==> config.mk <==
export PLATFORM = ihp-sg13g2
export DESIGN_NAME = instruction_decode
export DESIGN_NICKNAME = d
export VERILOG_FILES = /design/src/rtl/instruction_decode.sv
export SDC_FILE = /design/constraint.sdc
export NUM_CORES = 1
export LEC_CHECK = 0
export BUFFER_PORTS_ARGS = -buffer_cell sg13g2_buf_1
export CAP_MARGIN = 30
export CORE_MARGIN = 20
export CORE_UTILIZATION = 56
export CTS_CLUSTER_DIAMETER = 50
export DETAILED_ROUTE_END_ITERATION = 8
export HOLD_SLACK_MARGIN = 0.12
export PLACE_DENSITY = 0.89
export SLEW_MARGIN = 15
export SYNTH_ARGS = -nofsm -noshare
export SYNTH_HDL_FRONTEND = slang
export SYNTH_SLANG_ARGS = --single-unit
==> constraint.sdc <==
create_clock -name d_clk -period 3.2 [get_ports d_clk]
set_clock_uncertainty 0.2 [all_clocks]
set_input_delay 0.64 -clock d_clk [delete_from_list [all_inputs] [get_ports d_clk]]
set_output_delay 0.64 -clock d_clk [all_outputs]
set_load 0.01 [all_outputs]
==> src/rtl/instruction_decode.sv <==
// Purpose: MIPS ID stage, decodes R/I/J instructions into the ID/EX register.
// Latency: 1 cycle from d_i_instr/d_i_pc/d_i_ce to the d_o_* outputs.
// Backpressure: d_i_stall holds every output; d_i_flush (wins over stall) turns the slot into a bubble.
module instruction_decode #(
  parameter int IWIDTH = 32,
  parameter int AWIDTH = 32,
  parameter int RWIDTH = 5
) (
  input  logic              d_clk,
  input  logic              d_rst,
  input  logic              d_i_ce,
  input  logic [IWIDTH-1:0] d_i_instr,
  input  logic [AWIDTH-1:0] d_i_pc,
  input  logic              d_i_stall,
  input  logic              d_i_flush,
  output logic              d_o_ce,
  output logic [AWIDTH-1:0] d_o_pc,
  output logic [RWIDTH-1:0] d_o_rs_addr,
  output logic [RWIDTH-1:0] d_o_rt_addr,
  output logic [RWIDTH-1:0] d_o_rd_addr,
  output logic [4:0]        d_o_shamt,
  output logic [31:0]       d_o_imm,
  output logic [3:0]        d_o_alu_op,
  output logic              d_o_alu_src,
  output logic              d_o_reg_write,
  output logic              d_o_mem_read,
  output logic              d_o_mem_write,
  output logic [1:0]        d_o_branch,
  output logic [1:0]        d_o_jump,
  output logic [AWIDTH-1:0] d_o_target,
  output logic              d_o_illegal
);

  localparam logic [3:0] ALU_ADD  = 4'd0;
  localparam logic [3:0] ALU_SUB  = 4'd1;
  localparam logic [3:0] ALU_AND  = 4'd2;
  localparam logic [3:0] ALU_OR   = 4'd3;
  localparam logic [3:0] ALU_XOR  = 4'd4;
  localparam logic [3:0] ALU_NOR  = 4'd5;
  localparam logic [3:0] ALU_SLT  = 4'd6;
  localparam logic [3:0] ALU_SLTU = 4'd7;
  localparam logic [3:0] ALU_SLL  = 4'd8;
  localparam logic [3:0] ALU_SRL  = 4'd9;
  localparam logic [3:0] ALU_SRA  = 4'd10;
  localparam logic [3:0] ALU_LUI  = 4'd11;

  // ID/EX register contents, kept as one bundle so hold/bubble/reset act on it uniformly
  typedef struct packed {
    logic              ce;
    logic [AWIDTH-1:0] pc;
    logic [RWIDTH-1:0] rs_addr;
    logic [RWIDTH-1:0] rt_addr;
    logic [RWIDTH-1:0] rd_addr;
    logic [4:0]        shamt;
    logic [31:0]       imm;
    logic [3:0]        alu_op;
    logic              alu_src;
    logic              reg_write;
    logic              mem_read;
    logic              mem_write;
    logic [1:0]        branch;
    logic [1:0]        jump;
    logic [AWIDTH-1:0] target;
    logic              illegal;
  } id_ex_t;

  id_ex_t dec;
  id_ex_t id_ex_q;

  logic [5:0]        opcode;
  logic [5:0]        funct;
  logic [31:0]       imm_sext;
  logic [AWIDTH-1:0] pc_plus4;
  logic [AWIDTH-1:0] br_target;
  logic [AWIDTH-1:0] j_target;
  logic [4:0]        dest;
  logic              wr;
  logic              legal;

  assign opcode    = d_i_instr[31:26];
  assign funct     = d_i_instr[5:0];
  assign imm_sext  = {{16{d_i_instr[15]}}, d_i_instr[15:0]};
  assign pc_plus4  = d_i_pc + AWIDTH'(4);
  // Branch offset is a word count; wrap-around past the top of the address space is allowed
  assign br_target = pc_plus4 + AWIDTH'({imm_sext[29:0], 2'b00});
  assign j_target  = {pc_plus4[AWIDTH-1:28], d_i_instr[25:0], 2'b00};

  // Combinational decode of the incoming instruction into the next ID/EX bundle
  always_comb begin
    dec         = '0;
    dest        = d_i_instr[20:16];
    wr          = 1'b0;
    legal       = 1'b1;
    dec.ce      = d_i_ce;
    dec.pc      = d_i_pc;
    dec.rs_addr = RWIDTH'(d_i_instr[25:21]);
    dec.rt_addr = RWIDTH'(d_i_instr[20:16]);
    dec.shamt   = d_i_instr[10:6];
    dec.imm     = imm_sext;

    case (opcode)
      6'h00: begin
        dest = d_i_instr[15:11];
        wr   = 1'b1;
        case (funct)
          6'h20, 6'h21: dec.alu_op = ALU_ADD;
          6'h22, 6'h23: dec.alu_op = ALU_SUB;
          6'h24:        dec.alu_op = ALU_AND;
          6'h25:        dec.alu_op = ALU_OR;
          6'h26:        dec.alu_op = ALU_XOR;
          6'h27:        dec.alu_op = ALU_NOR;
          6'h2A:        dec.alu_op = ALU_SLT;
          6'h2B:        dec.alu_op = ALU_SLTU;
          6'h00:        dec.alu_op = ALU_SLL;
          6'h02:        dec.alu_op = ALU_SRL;
          6'h03:        dec.alu_op = ALU_SRA;
          6'h08: begin
            dec.jump = 2'b10;
            wr       = 1'b0;
          end
          default:      legal = 1'b0;
        endcase
      end
      6'h08, 6'h09: begin dec.alu_op = ALU_ADD;  dec.alu_src = 1'b1; wr = 1'b1; end
      6'h0C: begin dec.alu_op = ALU_AND;  dec.alu_src = 1'b1; wr = 1'b1; dec.imm = {16'h0, d_i_instr[15:0]}; end
      6'h0D: begin dec.alu_op = ALU_OR;   dec.alu_src = 1'b1; wr = 1'b1; dec.imm = {16'h0, d_i_instr[15:0]}; end
      6'h0E: begin dec.alu_op = ALU_XOR;  dec.alu_src = 1'b1; wr = 1'b1; dec.imm = {16'h0, d_i_instr[15:0]}; end
      6'h0A: begin dec.alu_op = ALU_SLT;  dec.alu_src = 1'b1; wr = 1'b1; end
      6'h0B: begin dec.alu_op = ALU_SLTU; dec.alu_src = 1'b1; wr = 1'b1; end
      6'h0F: begin dec.alu_op = ALU_LUI;  dec.alu_src = 1'b1; wr = 1'b1; end
      6'h23: begin dec.alu_op = ALU_ADD;  dec.alu_src = 1'b1; wr = 1'b1; dec.mem_read = 1'b1; end
      6'h2B: begin dec.alu_op = ALU_ADD;  dec.alu_src = 1'b1; dec.mem_write = 1'b1; end
      6'h04: begin dec.alu_op = ALU_SUB;  dec.branch = 2'b01; end
      6'h05: begin dec.alu_op = ALU_SUB;  dec.branch = 2'b10; end
      6'h02: begin dec.jump = 2'b01; dest = 5'd0; end
      6'h03: begin dec.jump = 2'b01; dest = 5'd31; wr = 1'b1; end
      default: legal = 1'b0;
    endcase

    // An unrecognised encoding must not leave any partial control behind
    if (!legal) begin
      dec.alu_op    = ALU_ADD;
      dec.alu_src   = 1'b0;
      dec.mem_read  = 1'b0;
      dec.mem_write = 1'b0;
      dec.branch    = 2'b00;
      dec.jump      = 2'b00;
      dec.illegal   = 1'b1;
      wr            = 1'b0;
    end

    if (dec.branch != 2'b00) begin
      dec.target = br_target;
    end else if (dec.jump == 2'b01) begin
      dec.target = j_target;
    end

    // Writes to r0 are dropped here so sll r0,r0,0 needs no special casing downstream
    dec.rd_addr   = RWIDTH'(dest);
    dec.reg_write = wr && (dest != 5'd0);

    // A slot without a valid instruction must carry no side effects
    if (!d_i_ce) begin
      dec.reg_write = 1'b0;
      dec.mem_read  = 1'b0;
      dec.mem_write = 1'b0;
      dec.branch    = 2'b00;
      dec.jump      = 2'b00;
      dec.illegal   = 1'b0;
    end
  end

  // ID/EX register: reset, then bubble, then hold, then load
  always_ff @(posedge d_clk) begin
    if (!d_rst) begin
      id_ex_q <= '0;
    end else if (d_i_flush) begin
      id_ex_q.ce        <= 1'b0;
      id_ex_q.reg_write <= 1'b0;
      id_ex_q.mem_read  <= 1'b0;
      id_ex_q.mem_write <= 1'b0;
      id_ex_q.branch    <= 2'b00;
      id_ex_q.jump      <= 2'b00;
      id_ex_q.illegal   <= 1'b0;
    end else if (!d_i_stall) begin
      id_ex_q <= dec;
    end
  end

  assign d_o_ce        = id_ex_q.ce;
  assign d_o_pc        = id_ex_q.pc;
  assign d_o_rs_addr   = id_ex_q.rs_addr;
  assign d_o_rt_addr   = id_ex_q.rt_addr;
  assign d_o_rd_addr   = id_ex_q.rd_addr;
  assign d_o_shamt     = id_ex_q.shamt;
  assign d_o_imm       = id_ex_q.imm;
  assign d_o_alu_op    = id_ex_q.alu_op;
  assign d_o_alu_src   = id_ex_q.alu_src;
  assign d_o_reg_write = id_ex_q.reg_write;
  assign d_o_mem_read  = id_ex_q.mem_read;
  assign d_o_mem_write = id_ex_q.mem_write;
  assign d_o_branch    = id_ex_q.branch;
  assign d_o_jump      = id_ex_q.jump;
  assign d_o_target    = id_ex_q.target;
  assign d_o_illegal   = id_ex_q.illegal;

endmodule

==> ihp-sg13g2_excerpts/config.mk <==
# From ihp-sg13g2/config.mk (excerpt)
# The design's config.mk overrides what is set with ?=.
export DONT_USE_CELLS += \
sg13g2_lgcp_1 \
sg13g2_sighold \
sg13g2_slgcp_1 \
sg13g2_dfrbp_2
export MIN_ROUTING_LAYER    ?= Metal2
export MAX_ROUTING_LAYER    ?= Metal5
==> ihp-sg13g2_excerpts/tech.lef <==
# From ihp-sg13g2/lef/sg13g2_tech.lef (excerpt)
LAYER Metal1
  TYPE ROUTING ;
  DIRECTION HORIZONTAL ;
  PITCH 0.42 ;
  WIDTH 0.16 ;
END Metal1
LAYER Metal2
  TYPE ROUTING ;
  DIRECTION VERTICAL ;
  PITCH 0.48 ;
  WIDTH 0.20 ;
END Metal2
LAYER Metal3
  TYPE ROUTING ;
  DIRECTION HORIZONTAL ;
  PITCH 0.42 ;
  WIDTH 0.20 ;
END Metal3
LAYER Metal4
  TYPE ROUTING ;
  DIRECTION VERTICAL ;
  PITCH 0.48 ;
  WIDTH 0.20 ;
END Metal4
LAYER Metal5
  TYPE ROUTING ;
  DIRECTION HORIZONTAL ;
  PITCH 0.42 ;
  WIDTH 0.20 ;
END Metal5
# From ihp-sg13g2/lef/sg13g2_stdcell.lef (excerpt)
SITE CoreSite
  CLASS CORE ;
  SIZE 0.48 BY 3.78 ;
END CoreSite
==> ihp-sg13g2_excerpts/setRC.tcl <==
# From ihp-sg13g2/setRC.tcl (excerpt)
# Resistance in kohm and capacitance in pF, per um of wire. Final timing uses extracted values instead.
set_layer_rc -layer Metal2 -resistance 2.53519E-03 -capacitance 1.69121E-04
set_layer_rc -layer Metal3 -resistance 1.54329E-03 -capacitance 1.82832E-04
set_layer_rc -layer Metal4 -resistance 6.31424E-04 -capacitance 1.66454E-04
set_layer_rc -layer Metal5 -resistance 6.84051E-04 -capacitance 8.57431E-05
set_wire_rc -signal -resistance 2.07259E-03 -capacitance 1.73072E-04
set_wire_rc -clock -resistance 2.48603E-03 -capacitance 1.44812E-04
==> ihp-sg13g2_excerpts/cells.lib <==
/* An excerpt, not the whole library; the values are those that the flow read. It holds, for a
   selection of cell families, the type with the most instances after synthesis (run 1). Some cells
   of the worst setup path after synthesis (run 1) are included. Delay tables are given for some
   arcs of that path. The other tables are samples, cut to their first index points. Other cells,
   attributes and tables are omitted. */
/* ihp-sg13g2/lib/sg13g2_stdcell_typ_1p20V_25C.lib */
library (sg13g2_stdcell_typ_1p20V_25C) {
  delay_model : table_lookup;
  capacitive_load_unit (1,pf);
  leakage_power_unit : "1pW";
  time_unit : "1ns";
  voltage_unit : "1V";
  input_threshold_pct_fall : 50;
  input_threshold_pct_rise : 50;
  nom_temperature : 25;
  nom_voltage : 1.2;
  output_threshold_pct_fall : 50;
  output_threshold_pct_rise : 50;
  slew_lower_threshold_pct_fall : 20;
  slew_lower_threshold_pct_rise : 20;
  slew_upper_threshold_pct_fall : 80;
  slew_upper_threshold_pct_rise : 80;
  operating_conditions (sg13g2_stdcell_typ_1p20V_25C) {
    process : 1;
    temperature : 25;
    voltage : 1.2;
  }
  power_lut_template (POWER_7x7ds1) {
    variable_1 : input_transition_time;
    variable_2 : total_output_net_capacitance;
  }
  lu_table_template (TIMING_DELAY_7x7ds1) {
    variable_1 : input_net_transition;
    variable_2 : total_output_net_capacitance;
  }
  power_lut_template (passive_POWER_7x1ds1) {
    variable_1 : input_transition_time;
  }
  cell (sg13g2_a21oi_1) {
    area : 9.072;
    cell_leakage_power : 114.477;
    pin (Y) {
      direction : "output";
      function : "!((A1*A2)+B1)";
      internal_power () {
        related_pin : "B1";
        rise_power (POWER_7x7ds1) {
          index_1 ("0.0186, 0.0966, 0.174");
          index_2 ("0.001, 0.0234, 0.039");
          values ( \
            "0.00220478, 0.00264468, 0.0026041", \
            "0.00214634, 0.00240001, 0.00244723", \
            "0.00229774, 0.00232475, 0.00238325" \
          );
        }
      }
    }
    pin (A1) {
      direction : "input";
      capacitance : 0.00301392;
    }
    pin (A2) {
      direction : "input";
      capacitance : 0.00304949;
    }
    pin (B1) {
      direction : "input";
      capacitance : 0.00287829;
    }
  }
  cell (sg13g2_buf_1) {
    area : 7.2576;
    cell_leakage_power : 110.317;
    pin (X) {
      direction : "output";
      function : "A";
    }
    pin (A) {
      direction : "input";
      capacitance : 0.00226339;
    }
  }
  cell (sg13g2_buf_4) {
    area : 14.5152;
    pin (X) {
      direction : "output";
      function : "A";
      timing () {
        related_pin : "A";
        timing_sense : positive_unate;
        timing_type : combinational;
        cell_rise (TIMING_DELAY_7x7ds1) {
          index_1 ("0.0186, 0.0966, 0.174, 0.3294, 0.6408, 1.263, 2.5074");
          index_2 ("0.001, 0.0936, 0.156, 0.2592, 0.432, 0.72, 1.2");
          values ( \
            "0.0708627, 0.146472, 0.190494, 0.262318, 0.382614, 0.582578, 0.915767", \
            "0.112562, 0.189354, 0.233147, 0.305124, 0.425221, 0.625319, 0.958699", \
            "0.142069, 0.221334, 0.264958, 0.336668, 0.456993, 0.657009, 0.989728", \
            "0.186016, 0.270647, 0.313167, 0.384914, 0.504516, 0.704125, 1.03711", \
            "0.250398, 0.343617, 0.387176, 0.458528, 0.576566, 0.774763, 1.10751", \
            "0.343592, 0.452729, 0.497676, 0.567669, 0.685707, 0.882699, 1.21466", \
            "0.476174, 0.609273, 0.659483, 0.731131, 0.84833, 1.04444, 1.3752" \
          );
        }
      }
    }
    pin (A) {
      direction : "input";
      capacitance : 0.00370215;
    }
  }
  cell (sg13g2_dfrbpq_1) {
    area : 48.9888;
    cell_leakage_power : 510.516;
    pin (Q) {
      direction : "output";
      function : "IQ";
    }
    pin (CLK) {
      direction : "input";
      capacitance : 0.00276968;
      internal_power () {
        rise_power (passive_POWER_7x1ds1) {
          index_1 ("0.0186, 0.0966, 0.174");
          values ( \
            "0.0110468, 0.0106605, 0.0106869" \
          );
        }
      }
    }
    pin (D) {
      direction : "input";
      capacitance : 0.00141962;
    }
    pin (RESET_B) {
      direction : "input";
      capacitance : 0.00508666;
    }
    ff (IQ,IQN) {
      clear : "RESET_B'";
      clocked_on : "CLK";
      next_state : "D";
    }
  }
  cell (sg13g2_nand2_1) {
    area : 7.2576;
    cell_leakage_power : 81.2456;
    pin (Y) {
      direction : "output";
      function : "!(A*B)";
    }
    pin (A) {
      direction : "input";
      capacitance : 0.00288593;
    }
    pin (B) {
      direction : "input";
      capacitance : 0.00297812;
    }
  }
  cell (sg13g2_nor2_1) {
    area : 7.2576;
    cell_leakage_power : 82.9235;
    pin (Y) {
      direction : "output";
      function : "!(A+B)";
    }
    pin (A) {
      direction : "input";
      capacitance : 0.00304068;
    }
    pin (B) {
      direction : "input";
      capacitance : 0.00291906;
    }
  }
  cell (sg13g2_nor3_2) {
    area : 16.3296;
    pin (Y) {
      direction : "output";
      function : "!(A+B+C)";
      timing () {
        related_pin : "A";
        timing_sense : negative_unate;
        timing_type : combinational;
        cell_fall (TIMING_DELAY_7x7ds1) {
          index_1 ("0.0186, 0.0966, 0.174, 0.3294, 0.6408, 1.263, 2.5074");
          index_2 ("0.001, 0.0468, 0.078, 0.1296, 0.216, 0.36, 0.6");
          values ( \
            "0.0262725, 0.0810748, 0.116136, 0.173623, 0.269644, 0.42869, 0.693746", \
            "0.0566135, 0.128272, 0.165481, 0.22373, 0.319471, 0.478643, 0.74375", \
            "0.0743555, 0.164919, 0.207855, 0.270521, 0.368586, 0.527861, 0.792652", \
            "0.0987933, 0.220839, 0.274707, 0.350323, 0.459083, 0.62431, 0.890151", \
            "0.131998, 0.302776, 0.376038, 0.474456, 0.609862, 0.800712, 1.08347", \
            "0.173993, 0.417637, 0.521407, 0.656807, 0.839378, 1.0822, 1.41932", \
            "0.224347, 0.56549, 0.717142, 0.913593, 1.16654, 1.502, 1.94158" \
          );
        }
      }
    }
    pin (A) {
      direction : "input";
      capacitance : 0.00575969;
    }
    pin (B) {
      direction : "input";
      capacitance : 0.0057518;
    }
    pin (C) {
      direction : "input";
      capacitance : 0.00557185;
    }
  }
  cell (sg13g2_o21ai_1) {
    area : 9.072;
    pin (Y) {
      direction : "output";
      function : "!((A1+A2)*B1)";
      timing () {
        related_pin : "A2";
        timing_sense : negative_unate;
        timing_type : combinational;
        cell_rise (TIMING_DELAY_7x7ds1) {
          index_1 ("0.0186, 0.0966, 0.174, 0.3294, 0.6408, 1.263, 2.5074");
          index_2 ("0.001, 0.0234, 0.039, 0.0648, 0.108, 0.18, 0.3");
          values ( \
            "0.0584838, 0.216364, 0.323736, 0.501108, 0.797254, 1.29094, 2.11355", \
            "0.0878974, 0.251992, 0.359716, 0.537206, 0.834034, 1.32767, 2.1505", \
            "0.108542, 0.286795, 0.394957, 0.572486, 0.869307, 1.3633, 2.186", \
            "0.138326, 0.351492, 0.466028, 0.646014, 0.942668, 1.43697, 2.25916", \
            "0.182284, 0.454787, 0.590403, 0.787454, 1.09313, 1.58775, 2.4096", \
            "0.246029, 0.602823, 0.773941, 1.01491, 1.36082, 1.8818, 2.7062", \
            "0.341258, 0.812032, 1.03885, 1.34698, 1.78162, 2.39048, 3.28783" \
          );
        }
      }
    }
    pin (A1) {
      direction : "input";
      capacitance : 0.00337155;
    }
    pin (A2) {
      direction : "input";
      capacitance : 0.0033406;
    }
    pin (B1) {
      direction : "input";
      capacitance : 0.00320963;
    }
  }
}
### Use of the excerpt's cells after synthesis (run 1)

Instances and area
* nand2_1: number 145, total area 1052.4 um2
* a21oi_1: number 119, total area 1079.6 um2
* buf_1: number 117, total area 849.1 um2
* dfrbpq_1: number 110, total area 5388.8 um2
* nor2_1: number 89, total area 645.9 um2
* o21ai_1: number 69, total area 626.0 um2
* buf_4: number 4, total area 58.1 um2
* nor3_2: number 3, total area 49.0 um2
* other types (25): number 394, total area 4335.0 um2
* all cells: number 1050, total area 14083.8 um2

### Worst setup path after synthesis (run 1), arc by arc

No wires, ideal clock.

* kind: input-to-reg
* arrival at the input port: 0.6400 ns

Arcs
* buf_4: arc A -> X, transitions rise -> rise, input slew 0.0000 ns, load 0.0325 pF, cell delay 0.0866 ns
* and4_1: arc D -> X, transitions rise -> rise, input slew 0.0484 ns, load 0.0027 pF, cell delay 0.1565 ns
* buf_2: arc A -> X, transitions rise -> rise, input slew 0.0376 ns, load 0.0272 pF, cell delay 0.1055 ns
* a221oi_1: arc A2 -> Y, transitions rise -> fall, input slew 0.0664 ns, load 0.0051 pF, cell delay 0.0945 ns
* or3_1: arc C -> X, transitions fall -> fall, input slew 0.0949 ns, load 0.0036 pF, cell delay 0.1492 ns
* buf_4: arc A -> X, transitions fall -> fall, input slew 0.0364 ns, load 0.0146 pF, cell delay 0.0805 ns
* a221oi_1: arc A1 -> Y, transitions fall -> rise, input slew 0.0269 ns, load 0.0088 pF, cell delay 0.1795 ns
* nand4_1: arc D -> Y, transitions rise -> fall, input slew 0.1794 ns, load 0.0118 pF, cell delay 0.2175 ns
* o21ai_1: arc A2 -> Y, transitions fall -> rise, input slew 0.1694 ns, load 0.0144 pF, cell delay 0.2132 ns
* nand3_1: arc B -> Y, transitions rise -> fall, input slew 0.1901 ns, load 0.0058 pF, cell delay 0.1332 ns
* a21o_1: arc A2 -> X, transitions fall -> fall, input slew 0.0918 ns, load 0.0036 pF, cell delay 0.1373 ns
* buf_4: arc A -> X, transitions fall -> fall, input slew 0.0298 ns, load 0.0262 pF, cell delay 0.0853 ns
* a221oi_1: arc B1 -> Y, transitions fall -> rise, input slew 0.0350 ns, load 0.0056 pF, cell delay 0.1427 ns
* and4_1: arc C -> X, transitions rise -> rise, input slew 0.1400 ns, load 0.0057 pF, cell delay 0.1937 ns
* nor3_2: arc A -> Y, transitions rise -> fall, input slew 0.0582 ns, load 0.0060 pF, cell delay 0.0486 ns
* a21oi_2: arc A2 -> Y, transitions fall -> rise, input slew 0.0340 ns, load 0.0014 pF, cell delay 0.0576 ns

* arrival: 2.7212 ns
* data required time: 2.8778 ns
* slack: 0.1565 ns

==> results.toml, run 1 <==
[run_status]
outcome = "finished, violations left"
violations = "fanout limit"

[setup_path]
criticalPathCategory = "input pin to register"
crit_path_end_kind = "register"
crit_required_ns = 3.18
arrival_ns = 3.08
ff2ff_setup_slack_ns = 2.13
worstPathMaxFanout = 8
cp-start-kind = "input pin"

[yosys]
synth_compound_area_frac = 0.176
synth_cell_types = 33
synth_seq_cells = 110
synth-simple-area-share = 0.284
synth_xor_area_frac = 0.0629
synth.area.mux_share = 0.00515
netlist_instances = 1050
synth_area_per_cell_um2 = 13.4
synth_comb_area_leader = "simple AND/OR/NAND/NOR gates"
synth.yosys.seq_area_share = 0.383
syn_area_um2 = 14100
yosysWarnings = 1

[route]
avgViaCountPerCell = 6.12
drt_pre_antenna_iters = 5
route.detailed.drc = 0
wire_per_inst_um = 27.0
final_antenna_net_count = 0
drt_first_iter_violations = 666
via_count = 8788
routed_wl_um = 38800

[cells_and_area]
drive_above_1_share = 0.0223
antennaDiodeCount = 0
area_growth_pct = 26.9
finalNetCount = 1506
multi_input_area_um2 = 7460
final_util = 0.728
register_area_um2 = 5390
fin_area_um2 = 17900
fillCellCount = 1173

[grt]
grt_antenna_before_repair = 0
grt_pass1_wl_um = 59300
grt_overflow = 0
grt_max_degree = 17
grt_pass1_vias = 8667
grtUsageTotal = 0.131

[pwr]
seqPwrFrac = 0.543
p_switching_mw = 0.712
switching_share = 0.200
irDropWorstVdd_v = 0.00424
power_frac_comb = 0.133
powerDensity_nw_per_um2 = 199
p_int_mw = 2.85
clockPowerShare = 0.324
leakage_nw = 518
total_power_mw = 3.56

[place]
port_buffers = 198
hpwl_um = 30700
place_area_um2 = 16300
gp_congestion = 0.575
dp_slack_ns = -0.199

[floorplan]
die_area_um2 = 39400
dieHeight_um = 199
rows = 41
fp.dieW_um = 199
core_area_um2 = 24500
start_util = 0.574
io-pin-count = 199
tap_cells = 0

[sta]
tightest_slew_ns = 0.449
fin_crit_sh = 0.969
slew_viol_final = 0
hold_viol = 0
min_period_ns = 3.10
setup_ws_ns = 0.0987
rsz0062_at_grt = "false"
relSlewSlack = 0.821
fmax_mhz = 322
finalSetupViolCount = 0
drv_fanout = 1
holdWs_ns = 0.113

[clock_tree]
clk_path_buf_depth = 2
cts_sinks = 110
h-tree-depth = 4
clk_latency_ns = 0.30
cts_root_buffer = "buf_8"
cts_tree = "done"
clk_pin_slew_ns = 0.03
cts_made_buffers = 17

[flow_run]
maxCapViolCount = 0

[min_path]
hp-class = "register to register"
worst max-delay path, stage by stage:
cell and delay, ns:
buf_1 0.14, buf_2 0.14, nor2_1 0.04, a221oi_1 0.16, a221oi_1 0.15, or3_1 0.21
a221oi_1 0.22, nand4_1 0.16, buf_1 0.15, o21ai_1 0.11, buf_2 0.11, nand3_1 0.11
a21o_2 0.21, o21ai_1 0.17, xnor2_1 0.14, a22oi_1 0.10, a21oi_1 0.10
power groups by stage:
stage	sequential, mW	combinational, mW	clock (mW)
detailed placement	1.95	0.424	0
CTS	1.93	0.458	1.16
global placement	1.95	0.412	0
global route	1.94	0.519	1.22
finish	1.93	0.475	1.15
floorplan	1.96	0.283	0
final timing paths:
path	to	cells past startpoint	start
setup / recovery	d_o_target[21]	17	d_i_pc[4]
hold / removal	d_o_pc[29]	2	d_o_pc[29]
setup reg to reg	d_o_target[28]	5	d_o_target[28]
hold reg to reg	d_o_pc[29]	2	d_o_pc[29]
cells by family (layout without fill, tap and decap cells):
logic type	count (synthesis)	in the layout
and+or+nand+nor	459	459
AOI/OAI and AO/OA	252	252
buffers and inverters	163	441
DFF	110	110
xor gates and xnor gates	61	61
muxes	4	4
other	1	110
sequential cells by signal, indices dropped and copies added, names as in the netlist, 4 cells and up:
| register | cells |
|---|---|
| d_o_alu_op | 4 |
| d_o_rt_addr | 5 |
| d_o_shamt | 4 |
| d_o_imm | 13 |
| d_o_target | 32 |
| d_o_pc | 32 |
| d_o_rd_addr | 5 |
| d_o_rs_addr | 5 |
Yosys cell counts:
cell / instances / area share
or3_1: 5 / 0.0045
buf_8: 4 / 0.0067
nor2_1: 89 / 0.046
nor3_1: 27 / 0.017
nand2_1: 145 / 0.075
buf_4: 4 / 0.0041
nand2b_1: 16 / 0.010
a21o_1: 6 / 0.0054
nand4_1: 29 / 0.022
buf_2: 9 / 0.0058
or4_1: 4 / 0.0041
nor2b_1: 6 / 0.0039
or2_1: 14 / 0.0090
nand3_1: 29 / 0.019
nor4_2: 2 / 0.0031
a221oi_1: 19 / 0.020
a21oi_2: 1 / 0.0010
and2_1: 54 / 0.035
a22oi_1: 38 / 0.029
tiehi: 1 / 0.00052
buf_1: 117 / 0.060
and3_1: 6 / 0.0054
a21oi_1: 119 / 0.077
and4_1: 11 / 0.011
nor4_1: 14 / 0.011
o21ai_1: 69 / 0.044
nand3b_1: 5 / 0.0045
xor2_1: 9 / 0.0093
nor3_2: 3 / 0.0035
xnor2_1: 52 / 0.054
mux2_1: 4 / 0.0052
dfrbpq_1: 110 / 0.38
inv_1: 29 / 0.011
through the flow:
| step | instances | TNS (ns) |
|---|---|---|
| after global placement | 1365 | -0.227 |
| after floorplan | 1159 | 0 |
| after detailed placement | 1365 | -1.49 |
| after global routing | 1437 | 0 |
| final | 1437 | 0 |
| after CTS | 1432 | 0 |
placed cells by master (no fill, tap or decap), types with 5 or more instances in the layout:
| master | count |
|---|---|
| xor2_1 | 9 |
| buf_1 | 338 |
| xnor2_1 | 52 |
| or2_1 | 14 |
| nor2b_1 | 6 |
| buf_2 | 5 |
| nand2_1 | 145 |
| and2_1 | 54 |
| or3_1 | 5 |
| dlygate4sd3_1 | 48 |
| dfrbpq_1 | 110 |
| and3_1 | 6 |
| a21o_1 | 5 |
| a221oi_1 | 19 |
| a22oi_1 | 38 |
| nor2_1 | 89 |
| nand3b_1 | 5 |
| a21oi_1 | 118 |
| nand2b_1 | 16 |
| o21ai_1 | 69 |
| inv_1 | 31 |
| nand4_1 | 29 |
| buf_16 | 16 |
| nor4_1 | 14 |
| tiehi | 110 |
| and4_1 | 11 |
| nand3_1 | 29 |
| nor3_1 | 27 |
cell type report:
cell class                      instances  share of cell area
Clock buffer                           17              0.0419
Clock inverter                          2            0.000609
Inverter                               29             0.00883
Multi-Input combinational cell        776               0.417
Sequential cell                       110               0.302
Tie cell                              110              0.0447
Timing Repair Buffer                  393               0.185
timing repair:
| item | in CTS | in global routing |
|---|---|---|
| hold endpoints to repair | 48 | 0 |
| resized for setup | 0 | 2 |
| hold buffers | 48 | 0 |
| setup buffers | 0 | 5 |
| endpoints found under the setup margin | 0 | 8 |
per-layer routing:
metal	vias up	global-route usage	routed length (um)
Metal1	4327	-	-
Metal2	3994	0.315	18000
Metal3	454	0.215	18200
Metal4	13	0.00488	2420
Metal5	-	0	160
(Power assumes the default switching activity.)
==> inputs of run 2 (changes only) <==
--- a/config.mk
+++ b/config.mk
@@ -15,2 +15,3 @@
 export PLACE_DENSITY = 0.89
+export RECOVER_POWER = 25
 export SLEW_MARGIN = 15
==> constraint.sdc (replaced) <==
create_clock -name d_clk -period 3.2 [get_ports d_clk]
set_clock_uncertainty 0.2 [all_clocks]
set_input_delay 0.32 -clock d_clk [delete_from_list [all_inputs] [get_ports d_clk]]
set_output_delay 0.32 -clock d_clk [all_outputs]
set_load 0.01 [all_outputs]
==> results.toml, run 2 (synthesized netlist as in run 1, its figures left out) <==
[run_status]
outcome = "finished, violations left"
violations = "fanout limit"

[setup_path]
ff2ff_setup_slack_ns = 1.81
crit_chain = "dlygate4sd3_1 > buf_1 > buf_2 > a21oi_1 > a21oi_1 > a221oi_1 > or3_1 > a221oi_1 > nand4_1 > buf_4 > o21ai_1 > buf_1 > and4_1 > nor3_1 > a221oi_1 > xnor2_1 > a22oi_1 > a21oi_1"
worstPathMaxFanout = 6
crit_required_ns = 3.18
crit_path_end_kind = "register"
criticalPathCategory = "input pin to register"
cp-start-kind = "input pin"
cpMaxStageDelayCell = "dlygate4sd3_1"
cp_slowest_stage_delay_ns = 0.35
arrival_ns = 3.14

[cells_and_area]
final_util = 0.748
mostFrequentLayoutCell = "buf_1"
drive_above_1_share = 0.0207
fillCellCount = 1088
area_growth_pct = 30.3
finalNetCount = 1516
layout_common_cells = "306 x buf_1, 145 x nand2_1, 119 x a21oi_1, 110 x dfrbpq_1, 110 x tiehi"
antennaDiodeCount = 0
fin_area_um2 = 18400

[sta]
slew_viol_final = 0
relSlewSlack = 0.674
holdWs_ns = 0.112
drv_fanout = 1
fmax_mhz = 317
min_period_ns = 3.15
final.setup.tns_ns = 0
finalSetupViolCount = 0
fin_crit_sh = 0.986
tightest_slew_ns = 0.818
hold_viol = 0

[route]
drt_pre_antenna_iters = 6
route.detailed.drc = 0
drt_first_iter_violations = 859
via_count = 8976
wire_per_inst_um = 27.3
final_antenna_net_count = 0
avgViaCountPerCell = 6.20
routed_wl_um = 39500

[floorplan]
tap_cells = 0
io-pin-count = 199
rows = 41
fp.dieW_um = 199
core_area_um2 = 24500
die_area_um2 = 39400
dieHeight_um = 199
start_util = 0.574

[clock_tree]
cts_tree = "done"
clk_path_buf_depth = 2
h-tree-depth = 4
clk_pin_slew_ns = 0.03
cts_root_buffer = "buf_8"
cts_made_buffers = 17
cts_sinks = 110
clk_latency_ns = 0.30

[grt]
grt_pass1_wl_um = 60000
grtUsageTotal = 0.132
grt_overflow = 0
grt_max_degree = 17
grt_antenna_before_repair = 0
grt_pass1_vias = 8703

[pwr]
total_power_mw = 3.59
irDropWorstVdd_v = 0.00448
leakage_nw = 507
powerDensity_nw_per_um2 = 195

[min_path]
hp-class = "register to register"

[place]
hpwl_um = 30300
port_buffers = 198
gp_congestion = 0.585
place_area_um2 = 16000

[flow_run]
maxCapViolCount = 0
## run 2: power breakdown
| group | total (mW) | switching [mW] | internal, mW |
|---|---|---|---|
| clock network | 1.15 | 0.398 | 0.751 |
| logic | 0.502 | 0.298 | 0.203 |
| registers | 1.94 | 0.0163 | 1.92 |
## run 2: per-layer routing
layer | part of all wire | track usage | vias up | routed length [um]
Metal2 | 0.45 | 0.316 | 4071 | 17700
Metal4 | 0.082 | 0.0103 | 19 | 3240
Metal5 | 0.0033 | 0.000889 | - | 132
Metal3 | 0.47 | 0.213 | 539 | 18500
Metal1 | - | - | 4347 | -
## run 2: per-stage QoR
stage / cells / setup slack [ns]
after floorplan: 1159 / 0.477
after global placement: 1324 / 0.107
after detailed placement: 1324 / -0.0209
after CTS: 1436 / 0.0167
after global routing: 1447 / -0.103
final: 1447 / 0.0456
## run 2: final timing paths
kind	start	end	cells past startpoint
worst max register to register	d_o_shamt[2]	d_o_shamt[2]	4
worst min-delay path	d_o_shamt[0]	d_o_shamt[0]	2
worst min register to register	d_o_shamt[0]	d_o_shamt[0]	2
worst max-delay path	d_i_instr[2]	d_o_target[26]	18
## run 2: what timing repair did
| action | 4_1_cts | 5_1_grt |
|---|---|---|
| gates resized for setup | 0 | 4 |
| hold buffers | 93 | 0 |
| endpoints found under the hold margin | 68 | 0 |
| setup endpoints to repair | 0 | 14 |
| setup buffers | 0 | 11 |
## run 2: critical path: cells and delay by family
| family | cells | cell delay (ns) |
|---|---|---|
| AOI/OAI and AO/OA | 8 | 1.14 |
| buffers and inverters | 5 | 0.86 |
| and+or+nand+nor | 4 | 0.64 |
| xor gates and xnor gates | 1 | 0.15 |
## run 2: area by class of cell
type | instances | area, um^2 | area share
Multi-Input combinational cell | 776 | 7470 | 0.407
Clock buffer | 17 | 749 | 0.0408
Sequential cell | 110 | 5390 | 0.294
Tie cell | 110 | 798 | 0.0435
Clock inverter | 2 | 10.9 | 0.000593
Timing Repair Buffer | 403 | 3780 | 0.206
Inverter | 29 | 158 | 0.00860
==> inputs of run 3 (changes only) <==
- PLACE_DENSITY: 0.89 -> 0.91
- SETUP_SLACK_MARGIN: default -> 0.05
==> results.toml, run 3 (synthesized netlist as in run 1, its figures left out) <==
[run_status]
outcome = "finished, violations left"
violations = "fanout limit"

[route]
drt_pre_antenna_iters = 5
routed_wl_um = 40700
wire_per_inst_um = 28.2
final_antenna_net_count = 0
drt_first_iter_violations = 909
avgViaCountPerCell = 6.34
via_count = 9140
route.detailed.drc = 0

[cells_and_area]
instances_no_fill = 1442
final_util = 0.745
finalNetCount = 1511
antennaDiodeCount = 0
drive_above_1_share = 0.0180
layout_common_cells = "303 x buf_1, 145 x nand2_1, 119 x a21oi_1, 110 x dfrbpq_1, 110 x tiehi"
area_growth_pct = 29.8
mostFrequentLayoutCell = "buf_1"

[pwr]
powerDensity_nw_per_um2 = 197
total_power_mw = 3.60
leakage_nw = 515
irDropWorstVdd_v = 0.00396

[floorplan]
start_util = 0.574
rows = 41
core_area_um2 = 24500
tap_cells = 0
fp.dieW_um = 199
io-pin-count = 199
dieHeight_um = 199
die_area_um2 = 39400

[setup_path]
crit_path_end_kind = "register"
worstPathMaxFanout = 8
crit_buf_inv = 4
criticalPathCategory = "input pin to register"
crit_chain = "dlygate4sd3_1 > buf_1 > nand4_1 > o21ai_1 > a21oi_1 > and2_1 > a221oi_1 > nand4_1 > buf_4 > o21ai_1 > buf_2 > nand3_1 > a21o_1 > a221oi_1 > and4_1 > nor3_2 > a21oi_2"
cp-start-kind = "input pin"
cpMaxStageDelayCell = "dlygate4sd3_1"
arrival_ns = 3.00
crit_required_ns = 3.18
cp_slowest_stage_delay_ns = 0.35
crit_family = "compound AO/OA/AOI/OAI gates"

[clock_tree]
h-tree-depth = 4
cts_tree = "done"
clk_latency_ns = 0.30
clk_pin_slew_ns = 0.03
cts_made_buffers = 17
cts_sinks = 110
clk_path_buf_depth = 2
cts_root_buffer = "buf_8"

[grt]
grt_max_degree = 17
grtUsageTotal = 0.136
grt_pass1_wl_um = 61700
grt_pass1_vias = 8709
grt_antenna_before_repair = 0
grt_overflow = 0

[sta]
rsz0062_at_grt = "false"
fmax_mhz = 331
setup_ws_ns = 0.177
tightest_slew_ns = 0.398
fin_crit_sh = 0.945
relSlewSlack = 0.841
finalSetupViolCount = 0
min_period_ns = 3.02
hold_viol = 0
drv_fanout = 1
holdWs_ns = 0.113
slew_viol_final = 0

[place]
hpwl_um = 29600
port_buffers = 198
dp_cells = 1325
dp_slack_ns = -0.0430
gp_congestion = 0.562

[min_path]
hp-class = "register to register"

[flow_run]
maxCapViolCount = 0
run 3: final timing paths:
| path | start | cells after the start | slack, ns | end |
|---|---|---|---|---|
| setup reg to reg | d_o_pc[15] | 4 | 1.84 | d_o_pc[15] |
| hold reg to reg | d_o_imm[14] | 2 | 0.11 | d_o_imm[14] |
| setup / recovery | d_i_instr[6] | 17 | 0.18 | d_o_target[20] |
| hold / removal | d_o_imm[14] | 2 | 0.11 | d_o_imm[14] |
run 3: routing by layer:
layer	GRT usage	vias up	wire length, um
Metal2	0.335	4206	18700
Metal3	0.214	588	18600
Metal1	-	4332	-
Metal4	0.00942	14	3290
Metal5	0	-	54
run 3: stage by stage:
| step | instance area [um^2] | setup TNS, ns |
|---|---|---|
| after global routing | 18300 | 0 |
| after global placement | 16000 | 0 |
| after detailed placement | 16000 | -0.0430 |
| after CTS | 18200 | 0 |
| final | 18300 | 0 |
| after floorplan | 14900 | 0 |
run 3: repair_timing:
action / in CTS / in global routing
setup buffers: 0 / 6
endpoints found under the hold margin: 75 / 0
hold buffers: 92 / 0
setup endpoints to repair: 0 / 13
gates resized for setup: 0 / 0
run 3: final cells by class:
class                      count  area (um^2)
multi-input combinational    776         7450
clock buffer                  17          749
tie                          110          798
fill                        1067         6260
timing repair buffer         398         3730
inverter                      29          158
clock inverter                 2         10.9
sequential                   110         5390
run 3: worst min-delay path: cells and delay by family (launching register included):
family,cells,cell delay (ns)
compound gates,1,0.06
flops,1,0.18
simple gates,1,0.04
run 3: report_power, final:
part           switching, mW  internal (mW)
Sequential            0.0158           1.92
Combinational          0.301          0.200
Clock                  0.410          0.751
Total                  0.727           2.87
